## src/rtl/conv_pkg.sv

```systemverilog
// Shared types and constants for the convolution post-processing path.
// Holds the requantize/saturate function used by conv_y_requant.
package conv_pkg;

  localparam int unsigned ACC_SIZE  = 21;
  localparam int unsigned OUT_WIDTH = 8;
  localparam int unsigned X_SIZE    = 128;
  localparam int unsigned F_SIZE    = 32;
  localparam int unsigned Y_COUNT   = X_SIZE - F_SIZE + 1;

  localparam logic signed [ACC_SIZE:0] SatMax = (ACC_SIZE + 1)'((1 << (OUT_WIDTH - 1)) - 1);
  localparam logic signed [ACC_SIZE:0] SatMin = (ACC_SIZE + 1)'(-(1 << (OUT_WIDTH - 1)));

  typedef struct packed {
    logic signed [OUT_WIDTH-1:0] data;
    logic                        sat;
    logic                        last;
  } y_entry_t;

  // Round-half-up shift in ACC_SIZE+1 bits so the rounding add cannot overflow.
  function automatic y_entry_t requant(input logic signed [ACC_SIZE-1:0] y,
                                       input int unsigned               shift,
                                       input logic                      relu_en,
                                       input logic                      last);
    logic signed [ACC_SIZE:0] ext;
    logic signed [ACC_SIZE:0] rnd;
    logic signed [ACC_SIZE:0] r;
    y_entry_t                 e;
    ext = {y[ACC_SIZE-1], y};
    rnd = '0;
    if (shift != 0) rnd = (ACC_SIZE + 1)'(1) << (shift - 1);
    r = (ext + rnd) >>> shift;
    if (relu_en && (r < 0)) r = '0;
    e.sat  = 1'b0;
    e.last = last;
    if (r > SatMax) begin
      r     = SatMax;
      e.sat = 1'b1;
    end else if (r < SatMin) begin
      r     = SatMin;
      e.sat = 1'b1;
    end
    e.data = OUT_WIDTH'(r);
    return e;
  endfunction

endpackage

```

## src/rtl/conv_y_requant_if.sv

```systemverilog
// Handshake bundle for conv_y_requant: accumulator input stream and requantized output stream.
interface conv_y_requant_if;
  import conv_pkg::*;

  logic                        s_valid_y;
  logic                        s_ready_y;
  logic signed [ACC_SIZE-1:0]  s_data_in_y;
  logic                        m_valid_z;
  logic                        m_ready_z;
  logic signed [OUT_WIDTH-1:0] m_data_out_z;
  logic                        m_sat_z;
  logic                        m_last_z;

  modport slave (
    input  s_valid_y, s_data_in_y, m_ready_z,
    output s_ready_y, m_valid_z, m_data_out_z, m_sat_z, m_last_z
  );

  modport master (
    output s_valid_y, s_data_in_y, m_ready_z,
    input  s_ready_y, m_valid_z, m_data_out_z, m_sat_z, m_last_z
  );

endinterface

```

## src/rtl/sync_fifo.sv

```systemverilog
// Single-clock FIFO with full/empty flags; read port presents the head entry from storage flops.
module sync_fifo #(
  parameter type         entry_t = logic [7:0],
  parameter int unsigned DEPTH   = 4
) (
  input  logic   clk,
  input  logic   reset,
  input  logic   wr_en,
  input  entry_t wr_data,
  input  logic   rd_en,
  output entry_t rd_data,
  output logic   full,
  output logic   empty
);

  localparam int unsigned AW = (DEPTH > 1) ? $clog2(DEPTH) : 1;

  entry_t          mem_q [DEPTH];
  logic [AW-1:0]   wr_ptr_q;
  logic [AW-1:0]   rd_ptr_q;
  logic [AW:0]     count_q;
  logic            do_wr;
  logic            do_rd;

  assign full    = (count_q == (AW + 1)'(DEPTH));
  assign empty   = (count_q == '0);
  // No write-through: a full FIFO refuses writes even when a read happens this cycle.
  assign do_wr   = wr_en & ~full;
  assign do_rd   = rd_en & ~empty;
  assign rd_data = mem_q[rd_ptr_q];

  always_ff @(posedge clk or negedge reset) begin
    if (!reset) begin
      for (int i = 0; i < int'(DEPTH); i++) mem_q[i] <= '0;
      wr_ptr_q <= '0;
      rd_ptr_q <= '0;
      count_q  <= '0;
    end else begin
      if (do_wr) begin
        mem_q[wr_ptr_q] <= wr_data;
        wr_ptr_q        <= wr_ptr_q + 1'b1;
      end
      if (do_rd) rd_ptr_q <= rd_ptr_q + 1'b1;
      if (do_wr != do_rd) count_q <= do_wr ? count_q + 1'b1 : count_q - 1'b1;
    end
  end

endmodule

```

## src/rtl/conv_y_requant.sv

```systemverilog
// Requantizes the conv core accumulator stream to 8 bits and flags the last sample of each frame.
// Define CONV_Y_RELU_EN to clamp negative results to zero before saturation.
module conv_y_requant
  import conv_pkg::*;
#(
  parameter int unsigned SHIFT = 6,
  parameter int unsigned DEPTH = 4
) (
  input logic             clk,
  input logic             reset,
  conv_y_requant_if.slave bus
);

`ifdef CONV_Y_RELU_EN
  localparam logic ReluEn = 1'b1;
`else
  localparam logic ReluEn = 1'b0;
`endif

  localparam int unsigned IdxW = $clog2(Y_COUNT);

  logic [IdxW-1:0] idx_q;
  logic            idx_last;
  logic            accept;
  logic            full;
  logic            empty;
  y_entry_t        wr_entry;
  y_entry_t        rd_entry;

  assign idx_last       = (idx_q == IdxW'(Y_COUNT - 1));
  assign accept         = bus.s_valid_y & ~full;
  assign wr_entry       = requant(bus.s_data_in_y, SHIFT, ReluEn, idx_last);

  assign bus.s_ready_y    = ~full;
  assign bus.m_valid_z    = ~empty;
  assign bus.m_data_out_z = rd_entry.data;
  assign bus.m_sat_z      = rd_entry.sat;
  assign bus.m_last_z     = rd_entry.last;

  always_ff @(posedge clk or negedge reset) begin
    if (!reset) begin
      idx_q <= '0;
    end else if (accept) begin
      idx_q <= idx_last ? '0 : idx_q + 1'b1;
    end
  end

  sync_fifo #(
    .entry_t (y_entry_t),
    .DEPTH   (DEPTH)
  ) u_fifo (
    .clk     (clk),
    .reset   (reset),
    .wr_en   (bus.s_valid_y),
    .wr_data (wr_entry),
    .rd_en   (bus.m_ready_z),
    .rd_data (rd_entry),
    .full    (full),
    .empty   (empty)
  );

endmodule

```

## src/flat_wrapper.sv

```systemverilog
// flat-port wrapper written by rule: the top's interface ports become plain ports
module conv_y_requant_flat import conv_pkg::*;
#(
  parameter int unsigned SHIFT = 6,
  parameter int unsigned DEPTH = 4
)
  (clk, reset, bus_s_valid_y, bus_s_data_in_y, bus_m_ready_z, bus_s_ready_y, bus_m_valid_z, bus_m_data_out_z, bus_m_sat_z, bus_m_last_z);
  conv_y_requant_if bus_i ();
  input logic clk;
  input logic reset;
  input wire logic [$bits(bus_i.s_valid_y)-1:0] bus_s_valid_y;
  input wire logic [$bits(bus_i.s_data_in_y)-1:0] bus_s_data_in_y;
  input wire logic [$bits(bus_i.m_ready_z)-1:0] bus_m_ready_z;
  output wire logic [$bits(bus_i.s_ready_y)-1:0] bus_s_ready_y;
  output wire logic [$bits(bus_i.m_valid_z)-1:0] bus_m_valid_z;
  output wire logic [$bits(bus_i.m_data_out_z)-1:0] bus_m_data_out_z;
  output wire logic [$bits(bus_i.m_sat_z)-1:0] bus_m_sat_z;
  output wire logic [$bits(bus_i.m_last_z)-1:0] bus_m_last_z;
  assign bus_i.s_valid_y = bus_s_valid_y;
  assign bus_i.s_data_in_y = bus_s_data_in_y;
  assign bus_i.m_ready_z = bus_m_ready_z;
  assign bus_s_ready_y = bus_i.s_ready_y;
  assign bus_m_valid_z = bus_i.m_valid_z;
  assign bus_m_data_out_z = bus_i.m_data_out_z;
  assign bus_m_sat_z = bus_i.m_sat_z;
  assign bus_m_last_z = bus_i.m_last_z;
  conv_y_requant #(.SHIFT(SHIFT), .DEPTH(DEPTH)) u_core (.clk(clk), .reset(reset), .bus(bus_i));
endmodule
```

## config.mk

```make
export PLATFORM = ihp-sg13g2
export DESIGN_NAME = conv_y_requant_flat
export DESIGN_NICKNAME = d
export VERILOG_FILES = /design/src/rtl/conv_pkg.sv /design/src/rtl/conv_y_requant_if.sv /design/src/rtl/sync_fifo.sv /design/src/rtl/conv_y_requant.sv /design/src/flat_wrapper.sv
export SDC_FILE = /design/constraint.sdc
export NUM_CORES = 1
export LEC_CHECK = 0
export BUFFER_PORTS_ARGS = -buffer_cell sg13g2_buf_2
export CAP_MARGIN = 20
export CELL_PAD_IN_SITES_DETAIL_PLACEMENT = 0
export CELL_PAD_IN_SITES_GLOBAL_PLACEMENT = 2
export CORE_ASPECT_RATIO = 0.7
export CORE_MARGIN = 18
export CORE_UTILIZATION = 36
export DETAILED_ROUTE_END_ITERATION = 12
export PLACE_DENSITY_LB_ADDON = 0.12
export SKIP_CTS_REPAIR_TIMING = 1
export SLEW_MARGIN = 5
export SYNTH_ARGS = -nofsm -noshare
export SYNTH_HDL_FRONTEND = slang
export SYNTH_SLANG_ARGS = --single-unit
export TNS_END_PERCENT = 5
```

## constraint.sdc

```tcl
create_clock -name clk -period 1 [get_ports clk]
set_clock_uncertainty 0.05 [all_clocks]
set_input_delay 0 -clock clk [delete_from_list [all_inputs] [get_ports clk]]
set_output_delay 0 -clock clk [all_outputs]
set_load 0.02 [all_outputs]
```

After elaboration in Yosys (flattened, before gate mapping)

Cells that the tools add are included.

Input port bits: 25
Register bits after elaboration: 54
Word-level logic and storage cells: 50
Output and inout bits: 12

Bitwise operators: 6
Magnitude comparators: 5
Multiplexer cells: 12
Reductions and logical operators: 2
$add $sub $neg: 6
Eq/ne operators: 3

Operator list:

| cell                                                            | count |
|---|---|
| bitwise mux 40 bit                                              | 1 |
| 2-to-1 mux 10 bit                                               | 3 |
| adder 21 x 7 -> 22 bit (second input constant)                  | 1 |
| binary-select mux 10 bit (select 2 bit)                         | 1 |
| demux 10 bit (select 2 bit)                                     | 1 |
| greater-than comparator 16 x 8 -> 1 bit (second input constant) | 1 |
| < comparator 16 x 8 -> 1 bit (second input constant)            | 1 |
| 2-to-1 mux 8 bit                                                | 2 |
| adder 7 x 1 -> 7 bit (second input constant)                    | 1 |
| equality test 7 bit (second input constant)                     | 1 |
| 2-to-1 mux 7 bit                                                | 1 |
| greater-or-equal comparator 3 bit (second input constant)       | 2 |
| inverter 2 -> 3 bit                                             | 2 |
| adder 2 x 1 -> 2 bit (second input constant)                    | 2 |
| adder 3 x 1 -> 3 bit (second input constant)                    | 1 |
| equality test 3 bit (second input constant)                     | 1 |
| zero test 3 bit                                                 | 1 |
| < comparator 3 x 1 -> 1 bit (second input constant)             | 1 |
| 2-to-1 mux 3 bit                                                | 1 |
| subtractor 3 x 1 -> 3 bit (second input constant)               | 1 |
| AND 1 bit                                                       | 2 |
| 2-to-1 mux 1 bit                                                | 2 |
| inverter 1 bit                                                  | 2 |
| logical AND 1 bit                                               | 1 |
| inequality test 1 bit                                           | 1 |

Logic depth before layout (Yosys ltp)

Gate-level depths: netlist of run 1.

Word-level depth: 6
Depth in mapped cells: 7
Depth with buffers taken out: 5

Modules after synthesis

A second synthesis of run 1 with hierarchy kept.

Cell total of the unflattened synthesis: 213
Area total of the unflattened synthesis: 5011.3 um2

Modules (own cells, without submodules):

| module         | seq. area each (um2) | instances | cells an instance | area an instance (um2) |
|---|---|---|---|---|
| sync_fifo      | 2302.5               | 1         | 142               | 3975.4 |
| conv_y_requant | 342.9                | 1         | 71                | 1036.0 |

Least setup slack after synthesis of run 1

Ideal clock, no wire load.

Path kind: reg2reg
Start point: register u_core.u_fifo.count_q[0]
End point: register u_core.u_fifo.mem_q[30] (netlist bit)
Cell stages (with the launch flop): 8
Data arrival time: 923 ps
Buffers on the path: 3
Period minus slack after synthesis: 1095 ps
Slack: -95 ps
Cells stage by stage: dfrbpq_1 -> buf_8 -> nor2_2 -> a21o_1 -> buf_2 -> or3_1 -> buf_2 -> mux2_1

Word-level cells in the longest chain between the ends: 3

Ends and longest elaborated chain:

| element                       | line            | text |
|---|---|---|
| start, declared               | sync_fifo.sv:21 | `logic [AW:0] count_q;` |
| start signal, assigned        | sync_fifo.sv:44 | `if (do_wr != do_rd) count_q <= do_wr ? count_q + 1'b1 : count_q - 1'b1;` |
| equality test 3 bit           | sync_fifo.sv:25 | `assign full = (count_q == (AW + 1)'(DEPTH));` |
| inverter 1 bit                | sync_fifo.sv:28 | `assign do_wr = wr_en & ~full;` |
| AND 1 bit                     | sync_fifo.sv:28 |  |
| end signal, assigned by index | sync_fifo.sv:40 | `mem_q[wr_ptr_q] <= wr_data;` |
| end, declared                 | sync_fifo.sv:18 | `entry_t mem_q [DEPTH];` |

Every way passes these cells.
A chain may end at the register's enable or synchronous reset.

Worst setup path in the final report of run 1

Start point: register u_core.u_fifo.count_q[0]
End point: register u_core.idx_q[5]

Word-level cells in the longest chain between the ends: 3

Ends and longest elaborated chain:

| element              | line                 | text |
|---|---|---|
| equality test 3 bit  | sync_fifo.sv:25      |  |
| inverter 1 bit       | conv_y_requant.sv:31 | `assign accept = bus.s_valid_y & ~full;` |
| AND 1 bit            | conv_y_requant.sv:31 |  |
| end signal, assigned | conv_y_requant.sv:44 | `idx_q <= idx_last ? '0 : idx_q + 1'b1;` |
| end, declared        | conv_y_requant.sv:22 | `logic [IdxW-1:0] idx_q;` |

Every way passes these cells.

==> results of run 1 <==
==> final cells by class <==
type	count	area share (%)
Clock inverter	2	0.1874
Sequential cell	54	45.64
Clock buffer	9	2.249
Multi-Input combinational cell	139	32.55
Timing Repair Buffer	92	16.18
Inverter	34	3.187
==> power breakdown <==
| part | internal, mW | switching, mW | total, mW |
|---|---|---|---|
| Sequential | 4.09 | 0.359 | 4.45 |
| Combinational | 1.46 | 1.15 | 2.61 |
| Clock | 0.338 | 0.451 | 0.790 |
==> cells in the mapped netlist, types with 3 or more instances <==
library cell  number
a21oi_1            8
a22oi_1           29
buf_2              5
nand2b_1           3
mux4_1            10
nor2_1             4
inv_1             34
and4_1             4
xor2_1             4
mux2_1            14
nand3_1           10
dfrbpq_1          54
nand2_1           14
xnor2_1           13
nor2_2             5
nor3_1             5
==> sequential cells by signal, summed over array words and instances (netlist names) <==
| name | flops |
|---|---|
| u_core.u_fifo.rd_ptr_q | 2 |
| u_core.u_fifo.wr_ptr_q | 2 |
| u_core.u_fifo.count_q | 3 |
| u_core.u_fifo.mem_q | 40 |
| u_core.idx_q | 7 |
==> path summary, 6_finish.rpt <==
check                      slack (ns)                startpoint                       end
min in group asynchronous        0.32                     reset           u_core.idx_q[0]
max in group asynchronous        0.20                     reset   u_core.u_fifo.mem_q[32]
setup / recovery               -0.002  u_core.u_fifo.count_q[0]           u_core.idx_q[5]
setup reg to reg               -0.002  u_core.u_fifo.count_q[0]           u_core.idx_q[5]
hold reg to reg                  0.25   u_core.u_fifo.mem_q[36]   u_core.u_fifo.mem_q[36]
hold / removal                   0.03             bus_s_valid_y  u_core.u_fifo.count_q[1]
==> per-layer routing <==
layer   GRT usage, %  share of wire (%)  vias to the layer above
Metal2         12.25                 52                      848
Metal5             0                  0                        -
Metal3         9.632                 48                        4
Metal1             -                  -                     1074
Metal4             0               0.11                        0
==> cell families after synthesis <==
logic type      count (synthesis)  share of synthesized area (%)
mux                            24                          13.20
flops                          54                          54.99
buf+inv                        43                          5.884
xor+xnor                       17                          5.129
simple gates                   55                          11.24
compound gates                 43                          9.557
==> per-stage QoR <==
stage          cell area, um^2  hold slack (ns)  worst slack (ns)  power (mW)
2_1_floorplan             4844          0.04701          -0.07244       6.126
3_3_place_gp              5538           0.1914           -0.1878       6.989
3_5_place_dp              5538           0.1860           -0.1234       7.014
4_1_cts                   5679         -0.06632          -0.07540       7.793
5_1_grt                   5808          0.03289          -0.04131       8.296
6_report                  5808          0.02974         -0.001587       7.854
==> critical path, stage by stage (launching register included) <==
cell and delay, ns:
dfrbpq_1 0.20, nor2_2 0.05, a21o_1 0.13, buf_2 0.10
nor2_2 0.07, and3_1 0.14, mux2_1 0.15
==> flow_metrics.env, run 1 <==
export IMPL_cts_root_buf="buf_4"
export IMPL_status="finished with violations"
export IMPL_syn_num_nets=261
export IMPL_hold_viol_final=0
export IMPL_crit_arrival_ns=1.07
export IMPL_yosys_top_cells_area="dfrbpq_1, mux4_1, a22oi_1"
export IMPL_leakage_nw=485.6
export IMPL_place_congestion=0.4565
export IMPL_cts_tree="done"
export IMPL_antenna_cells=0
export IMPL_worst_ep_required_time_ns=1.07
export IMPL_antenna_found_initial=0
export IMPL_slew_viol_final=0
export IMPL_endpoint_kind="flop"
export IMPL_setup_viol_count_final=1
export IMPL_ys_ff_latch=54
export IMPL_cts_sinks=54
export IMPL_final_util_pct=44.61
export IMPL_p_per_area_nw_per_um2=1352
export IMPL_viasPerCell=5.836
export IMPL_worstSetupPathType="reg -> reg"
export IMPL_layout_cells_non_filler=330
export IMPL_fin_crit_sh_pct=100.2
export IMPL_rsz0062_at_grt="yes"
export IMPL_initial_utilization_pct=36.96
export IMPL_routed_wl_metal4_um=10
export IMPL_routed_wl_metal3_mm=4.224
export IMPL_grt_pass1_vias=2163
export IMPL_core_area_um2=13020
export IMPL_seqCellArea_um2=2651
export IMPL_grt_max_degree=9
export IMPL_final_cell_mix="dfrbpq_1, buf_2, inv_1"
export IMPL_fill_cells=775
export IMPL_die_w_um=174.2
export IMPL_multi_input_area_um2=1891
export IMPL_taps=0
export IMPL_rows=25
export IMPL_first_pass_iters=4
export IMPL_avgSynthCellArea_um2=20.39
export IMPL_io_pins=37
export IMPL_place_inst=315
export IMPL_peakVddDrop_uv=15250
export IMPL_synthCells=236
export IMPL_antenna_left=0
export IMPL_cts_clk_slew_worst_paths_ns=0.05
export IMPL_yosysWarnings=1
export IMPL_drc=0
export IMPL_clk_path_buf_depth=2
export IMPL_cts_htree_levels=3
export IMPL_vias=1926
export IMPL_synth_seq_area_share_pct=54.99
export IMPL_drt_initial_drc_count=84
export IMPL_die_area_um2=23120
export IMPL_clock_latency_ns=0.24
export IMPL_drv_fanout=0
export IMPL_final_nets=355
export IMPL_synthFlopType="dfrbpq_1"
export IMPL_startpoint_type="flop"
export IMPL_violations="negative setup slack"
export IMPL_drv_cap=0
export IMPL_cts_buffers=9
export IMPL_dpl_hpwl_mm=6.894
export IMPL_grt_use_total_pct=5.396
export IMPL_period_minus_slack_ns=1.002
export IMPL_grt_pass1_wl_mm=13.86
export IMPL_layout_commonest_cell="dfrbpq_1"
export IMPL_netlist_area_leader_share_pct=54.99
export IMPL_port_buffers=31
export IMPL_wl_mm=8.887
export IMPL_syn_area_um2=4812
export IMPL_drive_gt1_share_pct=24.85
export IMPL_setup_tns_ns=-0.001587
export IMPL_dieHeight_um=132.7
export IMPL_fmax_ghz=0.9984
export IMPL_relSlewSlack_pct=90.85
export IMPL_wl_metal2_mm=4.652
export IMPL_overflow=0
export IMPL_r2r_cells=6
export IMPL_tightest_slew_ns=0.2295
export IMPL_holdPathStages=5
export IMPL_fin_ws_ns=-0.001587
export IMPL_area_growth_pct=20.70
export IMPL_synth_cell_types=32
export IMPL_crit_fanout=5
export IMPL_holdCritPathClass="in -> reg"
export IMPL_wire_per_inst_um=26.93
export IMPL_synth_top_cell_by_area="dfrbpq_1"
(Power assumes the default switching activity.)
==> run 2, diff against run 1 <==
==> constraint.sdc (replaced) <==
create_clock -name clk -period 1 [get_ports clk]
set_clock_uncertainty 0.05 [all_clocks]
set_input_delay 0 -clock clk [delete_from_list [all_inputs] [get_ports clk]]
set_output_delay 0 -clock clk [all_outputs]
set_load 0.005 [all_outputs]
==> run 2 against run 1 <==
  * The run now ends clean
  * Worst hold slack better by 0.0019 ns
  * Largest cell class unchanged
  * Via count up 2.5%
  * Sequential share of layout area about the same
  * Register-to-register slack about the same
  * Sequential power is essentially flat
==> flow_metrics.env, run 2 (synthesis results as in run 1) <==
export IMPL_cts_clk_slew_worst_paths_ns=0.05
export IMPL_core_area_um2=13020
export IMPL_overflow=0
export IMPL_startpoint_type="flop"
export IMPL_initial_utilization_pct=36.96
export IMPL_cts_tree="done"
export IMPL_die_w_um=174.2
export IMPL_tightest_slew_ns=0.2458
export IMPL_routed_wl_metal4_um=47
export IMPL_io_pins=37
export IMPL_grt_use_total_pct=5.259
export IMPL_drv_cap=0
export IMPL_area_growth_pct=20.55
export IMPL_cts_buffers=9
export IMPL_crit_arrival_ns=1.07
export IMPL_rows=25
export IMPL_reg_top3="u_core.u_fifo.mem_q (40), u_core.idx_q (7), u_core.u_fifo.count_q (3)"
export IMPL_wl_metal2_mm=4.423
export IMPL_routed_wl_metal3_mm=4.296
export IMPL_fill_cells=773
export IMPL_dpl_hpwl_mm=6.731
export IMPL_endpoint_kind="flop"
export IMPL_place_congestion=0.4567
export IMPL_setup_viol_count_final=0
export IMPL_wl_mm=8.767
export IMPL_final_util_pct=44.56
export IMPL_cts_root_buf="buf_4"
export IMPL_drt_initial_drc_count=74
export IMPL_antenna_cells=0
export IMPL_worst_ep_required_time_ns=1.07
export IMPL_hp_start="bus_s_valid_y"
export IMPL_slew_viol_final=0
export IMPL_grt_pass1_vias=2178
export IMPL_worstSetupPathType="reg -> reg"
export IMPL_wire_per_inst_um=26.41
export IMPL_rsz0062_at_grt="yes"
export IMPL_clock_latency_ns=0.24
export IMPL_layout_commonest_cell="dfrbpq_1"
export IMPL_cts_htree_levels=3
export IMPL_taps=0
export IMPL_relSlewSlack_pct=90.20
export IMPL_dieHeight_um=132.7
export IMPL_viasPerCell=5.946
export IMPL_antenna_found_initial=0
export IMPL_port_buffers=31
export IMPL_holdCritPathClass="in -> reg"
export IMPL_cts_sinks=54
export IMPL_fmax_ghz=1.002
export IMPL_setup_tns_ns=0
export IMPL_peakVddDrop_uv=10520
export IMPL_crit_fanout=5
export IMPL_die_area_um2=23120
export IMPL_top_register="u_core.u_fifo.mem_q"
export IMPL_largest_reg_flops=40
export IMPL_final_cell_mix="dfrbpq_1, buf_2, inv_1"
export IMPL_leakage_nw=484.1
export IMPL_hold_viol_final=0
export IMPL_grt_pass1_wl_mm=13.46
export IMPL_grt_max_degree=9
export IMPL_fin_crit_sh_pct=99.85
export IMPL_clk_path_buf_depth=2
export IMPL_p_per_area_nw_per_um2=1317
export IMPL_period_minus_slack_ns=0.9985
export IMPL_first_pass_iters=4
export IMPL_drv_fanout=0
export IMPL_crit_start="u_core.u_fifo.count_q[0]"
export IMPL_drive_gt1_share_pct=23.80
export IMPL_timing_rr_start="u_core.u_fifo.count_q[0]"
export IMPL_antenna_left=0
export IMPL_status="completed"
export IMPL_drc=0
export IMPL_vias=1974
export IMPL_final_nets=357
[run 2: cell count changes in the layout (fill, tap and decap cells not counted)]
cell	before	now
buf_1	31	35
buf_16	1	0
buf_2	46	44
buf_8	5	6
dfrbpq_1	51	53
dfrbpq_2	3	1
nor3_1	5	4
nor3_2	0	1
[run 2: path summary, 6_finish.rpt]
kind                                            endpoint  slack (ns)  cells past startpoint
worst max-delay path                     u_core.idx_q[5]       0.002                      6
worst max register to register           u_core.idx_q[5]       0.002                      6
max in group asynchronous        u_core.u_fifo.mem_q[32]        0.21                      4
worst min-delay path            u_core.u_fifo.count_q[1]        0.03                      5
min in group asynchronous                u_core.idx_q[0]        0.31                      2
worst min register to register   u_core.u_fifo.mem_q[38]        0.25                      2
[run 2: per-stage QoR]
step | setup slack [ns] | hold slack, ns | std cells | area, um^2 | total power, mW
2_1_floorplan | -0.07244 | 0.04701 | 236 | 4844 | 5.952
3_3_place_gp | -0.1869 | 0.1912 | 315 | 5538 | 6.813
4_1_cts | -0.07845 | -0.07772 | 326 | 5679 | 7.607
6_report | 0.001520 | 0.03168 | 332 | 5801 | 7.639
5_1_grt | -0.05582 | 0.03388 | 332 | 5801 | 8.048
3_5_place_dp | -0.1076 | 0.1840 | 315 | 5538 | 6.829
[run 2: layer usage]
layer / share of wire (%) / global-route usage [%]
Metal2: 50 / 11.39
Metal3: 49 / 9.796
Metal5: 0 / 0
Metal4: 0.54 / 0
[run 2: layout make-up]
| class | instances | area (um^2) | area share (%) |
|---|---|---|---|
| clock buffer | 9 | 130.6 | 2.252 |
| timing repair buffer | 94 | 929.0 | 16.02 |
| inverter | 34 | 185.1 | 3.190 |
| multi-input combinational | 139 | 1898 | 32.72 |
| clock inverter | 2 | 10.89 | 0.1877 |
| sequential | 54 | 2647 | 45.64 |
[run 2: power by group]
| part | total, mW | internal, mW | switching [mW] |
|---|---|---|---|
| Clock | 0.791 | 0.338 | 0.453 |
| Sequential | 4.44 | 4.09 | 0.354 |
| Combinational | 2.41 | 1.43 | 0.979 |
| Total | 7.64 | 5.85 | 1.79 |
[run 2: worst max-delay path, stage by stage (launching register included)]
cell and delay, ns:
dfrbpq_1 0.20, nor2_2 0.05, a21o_1 0.12, buf_2 0.10, nor2_2 0.07, and3_1 0.14
mux2_1 0.15
==> run 3, diff against run 2 <==
--- a/config.mk
+++ b/config.mk
@@ -5,7 +5,7 @@
 export SDC_FILE = /design/constraint.sdc
 export NUM_CORES = 1
 export LEC_CHECK = 0
-export BUFFER_PORTS_ARGS = -buffer_cell sg13g2_buf_2
+export BUFFER_PORTS_ARGS = -buffer_cell sg13g2_buf_1
 export CAP_MARGIN = 20
 export CELL_PAD_IN_SITES_DETAIL_PLACEMENT = 0
 export CELL_PAD_IN_SITES_GLOBAL_PLACEMENT = 2
==> run 3 against run 2 <==
  * The flow now finishes with violations (negative setup slack)
  * Final cell count down 0.60%
  * Routed wire length down 1.6%
  * Critical path depth fell by 1
  * Count of clock-buffer cells in the layout is the same
  * Critical path type unchanged
  * Highest routed layer is now Metal5
==> flow_metrics.env, run 3 (synthesis results as in run 1) <==
export IMPL_status="finished with violations"
export IMPL_violations="negative setup slack"
export IMPL_holdPathStages=5
export IMPL_vias=1984
export IMPL_io_pins=37
export IMPL_grt_use_total_pct=5.242
export IMPL_antenna_left=0
export IMPL_largest_reg_flops=40
export IMPL_dpl_hpwl_mm=6.890
export IMPL_wire_per_inst_um=26.15
export IMPL_drc=0
export IMPL_drive_gt1_share_pct=16.06
export IMPL_grt_pass1_wl_mm=13.47
export IMPL_final_util_pct=44.57
export IMPL_drv_cap=0
export IMPL_reg2reg_slack_ns=-0.03
export IMPL_hold_worst_slack_ns=0.03932
export IMPL_dpl_cell_area_um2=5481
export IMPL_rows=25
export IMPL_endpoint_kind="flop"
export IMPL_viasPerCell=6.012
export IMPL_p_per_area_nw_per_um2=1309
export IMPL_drt_initial_drc_count=92
export IMPL_setup_viol_count_final=10
export IMPL_cts_tree="done"
export IMPL_wl_mm=8.628
export IMPL_taps=0
export IMPL_place_congestion=0.4557
export IMPL_rsz0062_at_grt="yes"
export IMPL_final_cell_mix="buf_1, dfrbpq_1, inv_1"
export IMPL_layout_commonest_cell="buf_1"
export IMPL_grtUsagemetal2_pct=11.59
export IMPL_period_minus_slack_ns=1.033
export IMPL_initial_utilization_pct=36.96
export IMPL_top_register="u_core.u_fifo.mem_q"
export IMPL_reg_top3="u_core.u_fifo.mem_q (40), u_core.idx_q (7), u_core.u_fifo.count_q (3)"
export IMPL_area_growth_pct=20.59
export IMPL_first_pass_iters=4
export IMPL_hp_start="bus_s_valid_y"
export IMPL_dieHeight_um=132.7
export IMPL_timing_rr_start="u_core.u_fifo.count_q[1]"
export IMPL_cts_clk_slew_worst_paths_ns=0.05
export IMPL_fin_area_um2=5802
export IMPL_core_area_um2=13020
export IMPL_grt_max_degree=9
export IMPL_clock_latency_ns=0.23
export IMPL_fin_crit_sh_pct=103.3
export IMPL_leakage_nw=485.7
export IMPL_cts_root_buf="buf_4"
export IMPL_die_w_um=174.2
export IMPL_hold_viol_final=0
export IMPL_clk_path_buf_depth=2
export IMPL_min_to="u_core.u_fifo.count_q[1]"
export IMPL_antenna_cells=0
export IMPL_cts_buffers=9
export IMPL_crit_arrival_ns=1.09
export IMPL_cts_sinks=54
export IMPL_tightest_slew_ns=0.2230
export IMPL_relSlewSlack_pct=91.11
export IMPL_slew_viol_final=0
export IMPL_port_buffers=31
export IMPL_grt_use_metal4_pct=0
export IMPL_grt_use_metal3_pct=9.588
export IMPL_final_nets=355
export IMPL_overflow=0
export IMPL_peakVddDrop_uv=8773
export IMPL_r2r_end="u_core.u_fifo.mem_q[36]"
export IMPL_pre_cts_ws_ns=-0.09634
export IMPL_busiest_layer="Metal2"
export IMPL_startpoint_type="flop"
export IMPL_grt_pass1_vias=2155
export IMPL_worstSetupPathType="reg -> reg"
export IMPL_cts_htree_levels=3
export IMPL_holdCritPathClass="in -> reg"
export IMPL_die_area_um2=23120
export IMPL_worst_ep_required_time_ns=1.06
export IMPL_fin_ws_ns=-0.03341
export IMPL_r2r_cells=5
export IMPL_drv_fanout=0
export IMPL_fmax_ghz=0.9677
export IMPL_antenna_found_initial=0
export IMPL_crit_fanout=7
run 3: cell types whose count changed in the layout (fill, tap and decap cells not counted), sizes merged:
cell / before / now
buf: 101 / 99
run 3: worst max-delay path by stage:
stage	startpoint	endpoint	slack, ns
floorplan	u_core.u_fifo.count_q[0]	u_core.u_fifo.mem_q[30]	-0.07
global placement	bus_s_data_in_y[8]	u_core.u_fifo.mem_q[14]	-0.10
detailed placement	bus_s_data_in_y[14]	u_core.u_fifo.mem_q[14]	-0.1
CTS	u_core.u_fifo.count_q[1]	u_core.u_fifo.mem_q[39]	-0.06
global route	u_core.u_fifo.count_q[1]	u_core.u_fifo.mem_q[35]	-0.09
finish	u_core.u_fifo.count_q[1]	u_core.u_fifo.mem_q[36]	-0.03
run 3: power by group:
part / internal (mW) / switching (mW) / total (mW)
clock: 0.338 / 0.448 / 0.787
sequential: 4.09 / 0.348 / 4.44
combinational: 1.38 / 0.986 / 2.37
total: 5.81 / 1.78 / 7.60
run 3: area by class of cell:
class,instances,area [um^2]
multi-input cells,139,1898
inverters,34,185.1
flip-flops and latches,54,2649
repair buffers,92,929.0
fillers,772,7216
clock buffers,9,130.6
clock inverters,2,10.89
run 3: layer usage:
layer | routed length, um | share of wire, % | vias up
Metal1 | - | - | 1077
Metal2 | 4322 | 50 | 879
Metal3 | 4162 | 48 | 23
Metal4 | 118 | 1.4 | 5
Metal5 | 24 | 0.28 | -
run 3: worst max-delay path: stages, from the launching register on:
cell and delay (ns):
dfrbpq_2 0.20, nor2_2 0.05, a21o_1 0.14, or3_1 0.19, nor2_2 0.19, a22oi_1 0.10
run 3: per-stage QoR:
stage | instances | TNS, ns | power, mW
finish | 330 | -0.2145 | 7.596
global route | 330 | -1.537 | 8.030
CTS | 325 | -1.392 | 7.527
detailed placement | 314 | -2.269 | 6.749
global placement | 314 | -2.390 | 6.722
floorplan | 236 | -0.8206 | 5.952
